===== src/rtl/udp_tx_arbiter.sv =====
// udp_tx_arbiter: packet-granular round-robin arbiter for the 8-bit UDP TX stream.
// Over-long packets are cut at MAX_PKT_LEN with a forced tlast and their tail drained.
module udp_tx_arbiter #(
    parameter int NUM_SRC     = 2,
    parameter int MAX_PKT_LEN = 1472,
    parameter int CNT_W       = 11
) (
    input  logic                   clk,
    input  logic                   reset,
    input  logic [NUM_SRC*8-1:0]   s_axis_tdata_in,
    input  logic [NUM_SRC-1:0]     s_axis_tvalid_in,
    input  logic [NUM_SRC-1:0]     s_axis_tlast_in,
    output logic [NUM_SRC-1:0]     s_axis_tready_out,
    output logic [7:0]             udp_axis_tdata_out,
    output logic                   udp_axis_tvalid_out,
    output logic                   udp_axis_tlast_out,
    input  logic                   udp_axis_tready_in,
    output logic [NUM_SRC-1:0]     grant_out,
    output logic                   busy_out,
    output logic [15:0]            trunc_cnt_out
);

    localparam int IDX_W = (NUM_SRC > 1) ? $clog2(NUM_SRC) : 1;
    localparam logic [CNT_W-1:0] CNT_LAST = CNT_W'(MAX_PKT_LEN - 1);
    localparam logic [IDX_W-1:0] IDX_LAST = IDX_W'(NUM_SRC - 1);
    localparam logic [IDX_W:0]   NSRC_W   = (IDX_W + 1)'(NUM_SRC);

    typedef enum logic [1:0] {
        IDLE = 2'd0,
        PASS = 2'd1,
        DROP = 2'd2
    } state_t;

    state_t           state_q, state_d;
    logic [IDX_W-1:0] gnt_q, gnt_d;
    logic [IDX_W-1:0] last_q, last_d;
    logic [IDX_W-1:0] pick;
    logic [IDX_W:0]   cand;
    logic [CNT_W-1:0] cnt_q, cnt_d;
    logic [15:0]      trunc_q, trunc_d;
    logic             src_vld;
    logic             src_last;
    logic             at_max;
    logic             pass_acc;

    assign src_vld       = s_axis_tvalid_in[gnt_q];
    assign src_last      = s_axis_tlast_in[gnt_q];
    assign at_max        = (cnt_q == CNT_LAST);
    assign pass_acc      = src_vld & udp_axis_tready_in;
    assign trunc_cnt_out = trunc_q;

    // Round-robin search: nearest requester after the last granted source wins
    always_comb begin
        pick = last_q;
        cand = '0;
        for (int k = NUM_SRC; k >= 1; k--) begin
            cand = {1'b0, last_q} + (IDX_W + 1)'(k);
            if (cand >= NSRC_W) begin
                cand = cand - NSRC_W;
            end
            if (s_axis_tvalid_in[cand[IDX_W-1:0]]) begin
                pick = cand[IDX_W-1:0];
            end
        end
    end

    // State register
    always_ff @(posedge clk or posedge reset) begin
        if (reset) begin
            state_q <= IDLE;
        end else begin
            state_q <= state_d;
        end
    end

    // Grant, round-robin pointer, beat counter and truncation statistics
    always_ff @(posedge clk or posedge reset) begin
        if (reset) begin
            gnt_q   <= '0;
            last_q  <= IDX_LAST;
            cnt_q   <= '0;
            trunc_q <= '0;
        end else begin
            gnt_q   <= gnt_d;
            last_q  <= last_d;
            cnt_q   <= cnt_d;
            trunc_q <= trunc_d;
        end
    end

    // Next-state: source tlast ends a packet before the length limit is considered
    always_comb begin
        state_d = state_q;
        gnt_d   = gnt_q;
        last_d  = last_q;
        cnt_d   = cnt_q;
        trunc_d = trunc_q;
        unique case (state_q)
            IDLE: begin
                if (|s_axis_tvalid_in) begin
                    gnt_d   = pick;
                    state_d = PASS;
                end
            end
            PASS: begin
                if (pass_acc) begin
                    if (src_last) begin
                        cnt_d   = '0;
                        last_d  = gnt_q;
                        state_d = IDLE;
                    end else if (at_max) begin
                        cnt_d   = '0;
                        last_d  = gnt_q;
                        state_d = DROP;
                        if (trunc_q != 16'hFFFF) begin
                            trunc_d = trunc_q + 16'd1;
                        end
                    end else begin
                        cnt_d = cnt_q + CNT_W'(1);
                    end
                end
            end
            DROP: begin
                if (src_vld && src_last) begin
                    state_d = IDLE;
                end
            end
            default: begin
                state_d = IDLE;
            end
        endcase
    end

    // Outputs: combinational pass-through in PASS, silent sink in DROP
    always_comb begin
        s_axis_tready_out   = '0;
        udp_axis_tdata_out  = '0;
        udp_axis_tvalid_out = 1'b0;
        udp_axis_tlast_out  = 1'b0;
        grant_out           = '0;
        busy_out            = 1'b0;
        unique case (state_q)
            PASS: begin
                grant_out[gnt_q]         = 1'b1;
                busy_out                 = 1'b1;
                udp_axis_tdata_out       = s_axis_tdata_in[{gnt_q, 3'b000} +: 8];
                udp_axis_tvalid_out      = src_vld;
                udp_axis_tlast_out       = src_last | at_max;
                s_axis_tready_out[gnt_q] = udp_axis_tready_in;
            end
            DROP: begin
                grant_out[gnt_q]         = 1'b1;
                busy_out                 = 1'b1;
                s_axis_tready_out[gnt_q] = 1'b1;
            end
            default: begin
            end
        endcase
    end

endmodule

===== config.mk =====
export PLATFORM = ihp-sg13g2
export DESIGN_NAME = udp_tx_arbiter
export DESIGN_NICKNAME = d
export VERILOG_FILES = /design/src/rtl/udp_tx_arbiter.sv
export SDC_FILE = /design/constraint.sdc
export NUM_CORES = 1
export LEC_CHECK = 0
export ABC_AREA = 1
export BUFFER_PORTS_ARGS = -buffer_cell sg13g2_buf_2
export CAP_MARGIN = 20
export CORE_MARGIN = 24
export CORE_UTILIZATION = 35
export DETAILED_ROUTE_END_ITERATION = 8
export GPL_ROUTABILITY_DRIVEN = 0
export HOLD_SLACK_MARGIN = 0.15
export PLACE_DENSITY = 0.6
export SLEW_MARGIN = 20
export SYNTH_ARGS = -nofsm -noshare
export SYNTH_HDL_FRONTEND = slang
export SYNTH_SLANG_ARGS = --single-unit

===== constraint.sdc =====
create_clock -name clk -period 1.5 [get_ports clk]
set_input_delay 0 -clock clk [delete_from_list [all_inputs] [get_ports clk]]
set_output_delay 0 -clock clk [all_outputs]
set_load 0.005 [all_outputs]

==> metrics.txt, run 1 <==
Post-Syn Area per Cell 13.2 µm²; port bufs 53; clock net sink count 31; Distinct cells, synth 22; fin crit share 99.4%; yosys warns 1; core area 0.00921 mm²; combinational share of power 29.4%; Clock power frac 18.5%; post-DP HPWL 5480 µm; Sw Share 26.6%; Clock Latency Late Sink 0.22 ns; effective utilization at floorplan 36.4%; crit path launch type register; worst hold slack 0.203 ns; Synth area leader dfrbpq_1; GRT Total Usage 4.64%; Clock Tree Buf Depth 2; Die H 146 µm; H-tree depth 3; fin cells 358; global route overflow 0; CTS tree done; Synth Instances 253; Cell Area, Synth 0.00335 mm²; Final nets 376; Worst-Margin Slew 0.220 ns; Seq pwr share 52.1%; top cells by area, synth dfrbpq_1 45%, nand2_1 11%, inv_1 7.3%; Placed Cells 326; Crit Path Max Fanout 8; Slew Viols, Final 0; worst vdd ir 5.74 mV; DRC Markers 0; RSZ-0062 raised after global routing yes; layout cell share with drive strength beyond 1 29.9%; Lkg Pwr 313 nW; post-route ant nets 0; DR vias/cell 5.03; CP endpoint kind register; Worst Path Arrival 1.59 ns; 1st-pass router iterations 4; Routed Wire Length 7140 µm; pwr dens 581 mW/mm²; Syn Nets 276; Yosys reg bits 31; Tapcell Cnt 0; vias in the first global route 1,852; commonest non-fill, non-tap cell in the layout buf_2; slew margin rel. 91.2%; initial antenna violation count 0; required time of the critical path 1.60 ns; area grow syn2layout 33.3%; Psw 0.690 mW; Vias 1,802; CTS buffer count 9; Setup CP Type reg2reg; # rows 25; post-route cell area 0.00447 mm²; Setup Skew 0.00488 ns; final hold viol count 0; # IOs 54; ANT cells 0; max_cap viols 0; post-synth top area share 45.3%; internal power 1.90 mW; Area after DPL 0.00396 mm²; Die X 146 µm; largest net degree at the start of global routing 9; first-pass GRT wire length 11,300 µm; Root Buffer buf_4; min-delay worst type in2reg; max-fanout violation count 0; sequential-to-total area share from yosys stat 45.3%; final setup fails 0; status finished clean; initial drt markers 68; highest clock rate 671 MHz; die area 0.0213 mm²; Worst-path clk slew 0.04 ns; drt wl/cell 19.9 µm; Tmin final 1.49 ns; highest-count cells in the layout ignoring fill and taps 57 x buf_2, 45 x inv_1, 33 x nand2_1, 33 x buf_1, 27 x dfrbpq_1
==> Yosys cell counts (all sizes together) <==
| master | count |
|---|---|
| nand2 | 53 |
| inv | 45 |
| dfrbpq | 31 |
| o21ai | 25 |
| nand3 | 23 |
| nor2 | 23 |
| a21oi | 15 |
| nor3 | 11 |
| buf | 7 |
| nor2b | 5 |
| xnor2 | 5 |
| xor2 | 4 |
| nand2b | 2 |
| and3 | 1 |
| nand3b | 1 |
| nand4 | 1 |
| nor4 | 1 |
==> layout make-up <==
cell class                      instances  area, µm²
Fill cell                             585       4740
Multi-Input combinational cell        170       1590
Sequential cell                        31       1530
Timing Repair Buffer                   96        918
Inverter                               45        247
Clock buffer                           15        174
Clock inverter                          1       5.44
==> per-layer routing <==
| layer | share of wire [%] | wire (µm) | GRT usage [%] |
|---|---|---|---|
| Metal4 | 1.0 | 74 | 0 |
| Metal3 | 42 | 2990 | 7.43 |
| Metal2 | 57 | 4080 | 11.6 |
| Metal5 | 0 | 0 | 0 |
==> path summary, 6_finish.rpt <==
check                                        startpoint                             to  slack (ns)  cells past startpoint
setup / recovery           trunc_cnt_out[1]$_DFFE_PP0P_   trunc_cnt_out[9]$_DFFE_PP0P_       0.009                     12
setup reg to reg           trunc_cnt_out[1]$_DFFE_PP0P_   trunc_cnt_out[9]$_DFFE_PP0P_       0.009                     12
min in group asynchronous                         reset  trunc_cnt_out[11]$_DFFE_PP0P_        0.50                      3
hold reg to reg            trunc_cnt_out[3]$_DFFE_PP0P_   trunc_cnt_out[3]$_DFFE_PP0P_        0.30                      2
hold / removal                       s_axis_tlast_in[0]           cnt_q[9]$_DFFE_PP0P_        0.20                      6
max in group asynchronous                         reset           cnt_q[2]$_DFFE_PP0P_        0.58                      5
==> through the flow <==
| stage | worst slack, ns | utilization [%] | setup TNS, ns | total power [mW] |
|---|---|---|---|---|
| finish | 0.00945 | 48.5 | 0 | 2.59 |
| floorplan | -0.0784 | - | -0.765 | 1.78 |
| CTS | 0.0328 | 46.4 | 0 | 2.61 |
| detailed placement | 0.00611 | 43.0 | 0 | 2.10 |
| global route | -0.136 | 48.5 | -1.89 | 2.77 |
| global placement | 0.0665 | 43.0 | 0 | 2.08 |
==> power by group through the flow <==
stage	Combinational [mW]	Sequential [mW]	Clock (mW)
finish	0.763	1.35	0.478
global route	0.875	1.36	0.527
CTS	0.767	1.35	0.494
detailed placement	0.740	1.36	0
global placement	0.720	1.36	0
floorplan	0.428	1.35	0
==> sequential cells by signal, summed over array words and instances, names as in the netlist <==
signal / cells
trunc_cnt_out: 16
cnt_q: 11
last_q: 1
state_q: 2
gnt_q: 1
==> cell families (layout without fill, tap and decap cells) <==
| family | Yosys count | count (layout) | share of synthesized area, % |
|---|---|---|---|
| AOI/OAI and AO/OA | 40 | 40 | 10.8 |
| buffers and inverters | 52 | 157 | 9.75 |
| xor gates and xnor gates | 9 | 9 | 3.90 |
| DFF | 31 | 31 | 45.3 |
| and+or+nand+nor | 121 | 121 | 30.2 |
==> worst max-delay path, stage by stage (launching register included) <==
cell      delay, ns
dfrbpq_2       0.20
nand2_2        0.07
nor3_2         0.11
nand4_1        0.15
nor3_2         0.13
nand3_1        0.14
nor3_2         0.13
nand3_1        0.10
buf_4          0.11
nand2_2        0.06
buf_8          0.10
nand2_1        0.05
nand2_1        0.03
==> what timing repair did <==
item / in CTS / in global routing
endpoints found under the hold margin: 8 / 0
gates resized for setup: 0 / 34
pin swaps: 1 / 8
hold buffers: 7 / 0
setup endpoints to repair: 12 / 26
setup buffers: 1 / 8
No activity file was read; power rests on OpenSTA's default activity.
==> inputs of run 2 (changes only) <==
- CTS_BUF_LIST: default -> sg13g2_buf_16
==> metrics.txt, run 2 (synthesis results as in run 1) <==
status finished, violations left; violated checks setup timing; CTS tree done; H-tree depth 3 (unchanged); Die X 146 µm (unchanged); CP endpoint kind register; highest-count cells in the layout ignoring fill and taps 58 x buf_2, 51 x inv_1, 31 x nand2_1; slew margin rel. 91.2% (about the same); Area after DPL 0.00396 mm² (unchanged); final hold viol count 0 (unchanged); CP max-delay cell dfrbpq_2; fin crit share 100% (+0.63 points); required time of the critical path 1.54 ns (-0.06 ns); Clock Latency Late Sink 0.16 ns (-0.06 ns); Setup CP Type reg2reg; Worst-path clk slew 0.02 ns (-0.02 ns); pwr dens 708 mW/mm² (+22%); post-route ant nets 0 (unchanged); die area 0.0213 mm² (unchanged); crit path cell chain nand2_2 > nor3_2 > nand4_1 > nor3_2 > nand3_1 > nor3_2 > nand3_1 > buf_4 > nand2_2 > buf_8 > nand2_2 > nand2_1; Clock Tree Buf Depth 2 (unchanged); area grow syn2layout 39.1%; total negative setup slack -0.0000275 ns (-0.0000275 ns); max FFs per register 16 (unchanged); drt wl/cell 20.3 µm (+1.6%); min-delay worst type in2reg; Setup Skew 0.00627 ns (+0.00139 ns); # rows 25 (unchanged); vias in the first global route 1,836 (-0.86%); Slew Viols, Final 0 (unchanged); Buffers & Inverters on Critical Path 2 (unchanged); max-fanout violation count 0 (unchanged); Die H 146 µm (unchanged); CTS buffer count 9 (unchanged); Routed Wire Length 7150 µm (+0.21%); first-pass GRT wire length 11,100 µm (-1.3%); RSZ-0062 raised after global routing yes; max incr delay on CP 0.20 ns (about the same); core area 0.00921 mm² (unchanged); Final nets 371 (-1.3%); max_cap viols 0 (unchanged); effective utilization at floorplan 36.4% (unchanged); Root Buffer buf_16; post-DP HPWL 5480 µm (unchanged); largest net degree at the start of global routing 9 (unchanged); ANT cells 0 (unchanged); global route overflow 0 (unchanged); Tapcell Cnt 0 (unchanged); initial drt markers 73 (+7.4%); # IOs 54 (unchanged); highest clock rate 667 MHz (-0.63%); port bufs 53 (unchanged); Worst Path Arrival 1.54 ns (-0.05 ns); 1st-pass router iterations 4 (unchanged); clock net sink count 31 (unchanged); worst vdd ir 9.82 mV (+71%); Lkg Pwr 308 nW (-1.5%); commonest non-fill, non-tap cell in the layout buf_2; Vias 1,793 (-0.50%); initial antenna violation count 0 (unchanged); crit path launch type register; layout cell share with drive strength beyond 1 30.6% (+0.71 points); R2R Setup Slk -0.00003 ns (about the same); Pwr Total 3.30 mW (+27%); CP top delay family simple AND/OR/NAND/NOR gates; DR vias/cell 5.08 (+0.91%); Tmin final 1.50 ns (+0.00948 ns); final setup fails 1 (+1); DRC Markers 0 (unchanged); post-route cell area 0.00466 mm² (+4.3%); Worst-Margin Slew 0.219 ns (-0.000924 ns); GRT Total Usage 4.65% (+0.014 points); Final WS setup -0.0000275 ns (-0.00948 ns); Crit Path Max Fanout 8 (unchanged)
run 2: worst reg2reg max path, stage delays in order, from the launching register on:
cell	delay, ns
dfrbpq_2	0.20
nand2_2	0.07
nor3_2	0.11
nand4_1	0.15
nor3_2	0.13
nand3_1	0.14
nor3_2	0.13
nand3_1	0.11
buf_4	0.11
nand2_2	0.06
buf_8	0.10
nand2_2	0.05
nand2_1	0.03
run 2: per-layer routing:
metal / wire length [µm] / up-vias / part of all wire (%) / GRT usage [%]
Metal1: - / 1024 / - / -
Metal2: 4150 / 761 / 58 / 11.9
Metal3: 2960 / 8 / 41 / 7.25
Metal4: 45 / 0 / 0.63 / 0
Metal5: 0 / - / 0 / 0
run 2: area by class of cell:
class                   count  area, µm²
fillers                   572       4550
multi-input cells         170       1600
clock inverters             7       38.1
inverters                  45        247
repair buffers             91        840
flip-flops and latches     31       1520
clock buffers               9        408
run 2: power breakdown:
group	switching (mW)	total [mW]	internal [mW]
combinational	0.425	0.740	0.315
sequential	0.0470	1.36	1.31
clock	0.320	1.20	0.883
run 2: what timing repair did:
action / 4_1_cts / 5_1_grt
endpoints found under the setup margin: 5 / 25
gates cloned: 0 / 0
hold buffers: 3 / 0
resized for setup: 0 / 34
pin swaps: 1 / 8
setup buffers: 1 / 7
hold endpoints to repair: 2 / 0
run 2: path summary, 6_finish.rpt:
| check | from | to | cells after the start |
|---|---|---|---|
| min reg2reg | trunc_cnt_out[8]$_DFFE_PP0P_ | trunc_cnt_out[8]$_DFFE_PP0P_ | 2 |
| max in group asynchronous | reset | cnt_q[2]$_DFFE_PP0P_ | 4 |
| max | trunc_cnt_out[1]$_DFFE_PP0P_ | trunc_cnt_out[9]$_DFFE_PP0P_ | 12 |
| min in group asynchronous | reset | trunc_cnt_out[11]$_DFFE_PP0P_ | 2 |
| max reg2reg | trunc_cnt_out[1]$_DFFE_PP0P_ | trunc_cnt_out[9]$_DFFE_PP0P_ | 12 |
| min | s_axis_tlast_in[0] | state_q[1]$_DFFE_PP0P_ | 5 |
run 2: through the flow:
step	worst slack, ns	hold WS (ns)	std cells	utilization, %
2_1_floorplan	-0.0784	0.0815	253	-
3_3_place_gp	0.0665	0.185	326	43.0
3_5_place_dp	0.00611	0.202	326	43.0
4_1_cts	0.0381	0.161	346	48.6
5_1_grt	-0.127	0.190	353	50.6
6_report	-0.0000275	0.164	353	50.6
==> inputs of run 3 (changes only) <==
- TNS_END_PERCENT: default -> 20
==> metrics.txt, run 3 (synthesis results as in run 1) <==
CP Capture Point trunc_cnt_out[4]$_DFFE_PP0P_; GRT Total Usage 4.48% (-0.17 points); cell mode on critical path nor3_2; max-fanout violation count 0 (unchanged); fin crit share 94.6% (-5.4 points); Tmin final 1.42 ns (-0.0812 ns); Root Buffer buf_16; Critical Path Stages 12 (unchanged); Vias 1,783 (-0.56%); 1st-pass router iterations 4 (unchanged); Lkg Pwr 305 nW (-0.96%); FF/Latch Area 0.00152 mm² (unchanged); Die X 146 µm (unchanged); highest-count cells in the layout ignoring fill and taps 56 x buf_2, 50 x inv_1, 42 x nand2_1; # rows 25 (unchanged); layout cell share with drive strength beyond 1 26.1% (-4.5 points); Final nets 375 (+1.1%); Worst Setup SP trunc_cnt_out[0]$_DFFE_PP0P_; port bufs 53 (unchanged); first-pass GRT wire length 10,500 µm (-5.0%); H-tree depth 3 (unchanged); Slew Viols, Final 0 (unchanged); status finished clean; final setup fails 0 (-1); DRC Markers 0 (unchanged); Post-Place Setup Slack 0.0135 ns (+0.00743 ns); min-delay worst type in2async; Worst-path clk slew 0.02 ns (about the same); Placed Cells 329 (+0.92%); Clock Tree Buf Depth 2 (unchanged); CP endpoint kind register; CP max-delay cell dfrbpq_2; CTS tree done; core area 0.00921 mm² (unchanged); Seq pwr share 41.0% (about the same); post-route cell area 0.00464 mm² (-0.47%); crit path cell chain nand2_2 > nor3_2 > nand4_1 > nor3_2 > nand3_1 > nor3_2 > nand3_1 > buf_4 > nand2_2 > buf_8 > nand2_1 > nand2_1; Setup Skew 0.00384 ns (-0.00243 ns); max FFs per register 16 (unchanged); multi-input logic area 0.00154 mm² (-3.6%); post-DP HPWL 5440 µm (-0.72%); R2R Path Start trunc_cnt_out[0]$_DFFE_PP0P_; ANT cells 0 (unchanged); pwr dens 712 mW/mm² (+0.57%); Crit Path Max Fanout 6 (-2); post-route ant nets 0 (unchanged); # IOs 54 (unchanged); vias in the first global route 1,783 (-2.9%); crit path launch type register; max incr delay on CP 0.19 ns (about the same); combinational share of power 22.6% (+0.2 points); Buffers & Inverters on Critical Path 2 (unchanged); die area 0.0213 mm² (unchanged); Clock Latency Late Sink 0.16 ns (about the same); CP top delay family simple AND/OR/NAND/NOR gates; CTS buffer count 9 (unchanged); global route overflow 0 (unchanged); Tapcell Cnt 0 (unchanged); Area after DPL 0.00398 mm² (+0.32%); Reg2Reg Depth 12 (unchanged); Worst-Margin Slew 0.231 ns (+0.0114 ns); fin cells 357 (+1.1%); Routed Wire Length 6930 µm (-3.2%); initial drt markers 78 (+6.8%); commonest non-fill, non-tap cell in the layout buf_2; R2R Setup Slk 0.08 ns (+0.08 ns); slew margin rel. 90.8% (-0.46 points); max_cap viols 0 (unchanged); Final WS setup 0.0811 ns (+0.0812 ns); reg2reg end trunc_cnt_out[4]$_DFFE_PP0P_; clock net sink count 31 (unchanged); drt wl/cell 19.4 µm (-4.3%); worst vdd ir 8.79 mV (-10%); Filler Cell Count 589 (+3.0%); Setup CP Type reg2reg; DR vias/cell 4.99 (-1.7%); initial antenna violation count 0 (unchanged); Worst Path Arrival 1.46 ns (-0.08 ns); Die H 146 µm (unchanged); largest net degree at the start of global routing 9 (unchanged); RSZ-0062 raised after global routing yes; Clock power frac 36.4% (about the same); area grow syn2layout 38.5%; final hold viol count 0 (unchanged); effective utilization at floorplan 36.4% (unchanged); worst hold slack 0.184 ns (+0.0195 ns); Psw 0.792 mW (about the same); highest clock rate 705 MHz (+5.7%); internal power 2.51 mW (+0.12%); Sw Share 24.0% (about the same); required time of the critical path 1.54 ns (about the same)
==> run 3: cell types whose count changed in the layout (fill, tap and decap cells not counted), sizes merged <==
cell and delta:
buf +4
==> run 3: area by class of cell <==
cell class / instances / area share [%]
clock buffers: 9 / 8.80
repair buffers: 95 / 18.9
inverters: 45 / 5.36
flip-flops and latches: 31 / 32.9
clock inverters: 7 / 0.822
multi-input cells: 170 / 33.3
==> run 3: how the worst min path moves through the flow <==
stage	start	to	slack, ns	cells after the start
finish	reset	cnt_q[5]$_DFFE_PP0P_	0.18	2
global route	reset	cnt_q[5]$_DFFE_PP0P_	0.20	2
CTS	s_axis_tlast_in[0]	state_q[1]$_DFFE_PP0P_	0.17	5
detailed placement	s_axis_tvalid_in[1]	gnt_q$_DFFE_PP0P_	0.20	3
global placement	s_axis_tvalid_in[1]	gnt_q$_DFFE_PP0P_	0.19	3
floorplan	s_axis_tdata_in[0]	udp_axis_tdata_out[0]	0.08	2
==> run 3: timing repair <==
action | 4_1_cts | 5_1_grt
endpoints found under the setup margin | 3 | 22
hold buffers | 3 | 0
endpoints found under the hold margin | 2 | 0
gates resized for setup | 1 | 20
gates cloned | 0 | 0
setup buffers | 1 | 8
pin swaps | 2 | 4
==> run 3: layer usage <==
metal	up-vias	routed length (µm)	GRT usage, %
Metal5	-	0	0
Metal4	0	51	0
Metal3	11	2940	7.15
Metal2	739	3940	11.2
Metal1	1033	-	-
==> run 3: power by group through the flow <==
| stage | sequential (mW) | clock, mW | combinational, mW |
|---|---|---|---|
| final | 1.35 | 1.20 | 0.747 |
| after global routing | 1.37 | 1.26 | 0.850 |
| after CTS | 1.36 | 1.22 | 0.755 |
| after detailed placement | 1.36 | 0 | 0.741 |
| after global placement | 1.36 | 0 | 0.731 |
| after floorplan | 1.35 | 0 | 0.428 |
==> run 3: metrics by stage <==
stage	util, %	TNS [ns]	power, mW
finish	50.4	0	3.30
global route	50.4	-0.252	3.48
CTS	48.7	0	3.33
detailed placement	43.2	0	2.10
global placement	43.2	0	2.09
floorplan	-	-0.768	1.78
==> run 3: worst register-to-register path, delay by kind of cell (launching register included) <==
kind,cells,stage delay (ns)
flip-flops,1,0.19
buffers and inverters,2,0.20
AND/OR/NAND/NOR,10,0.93
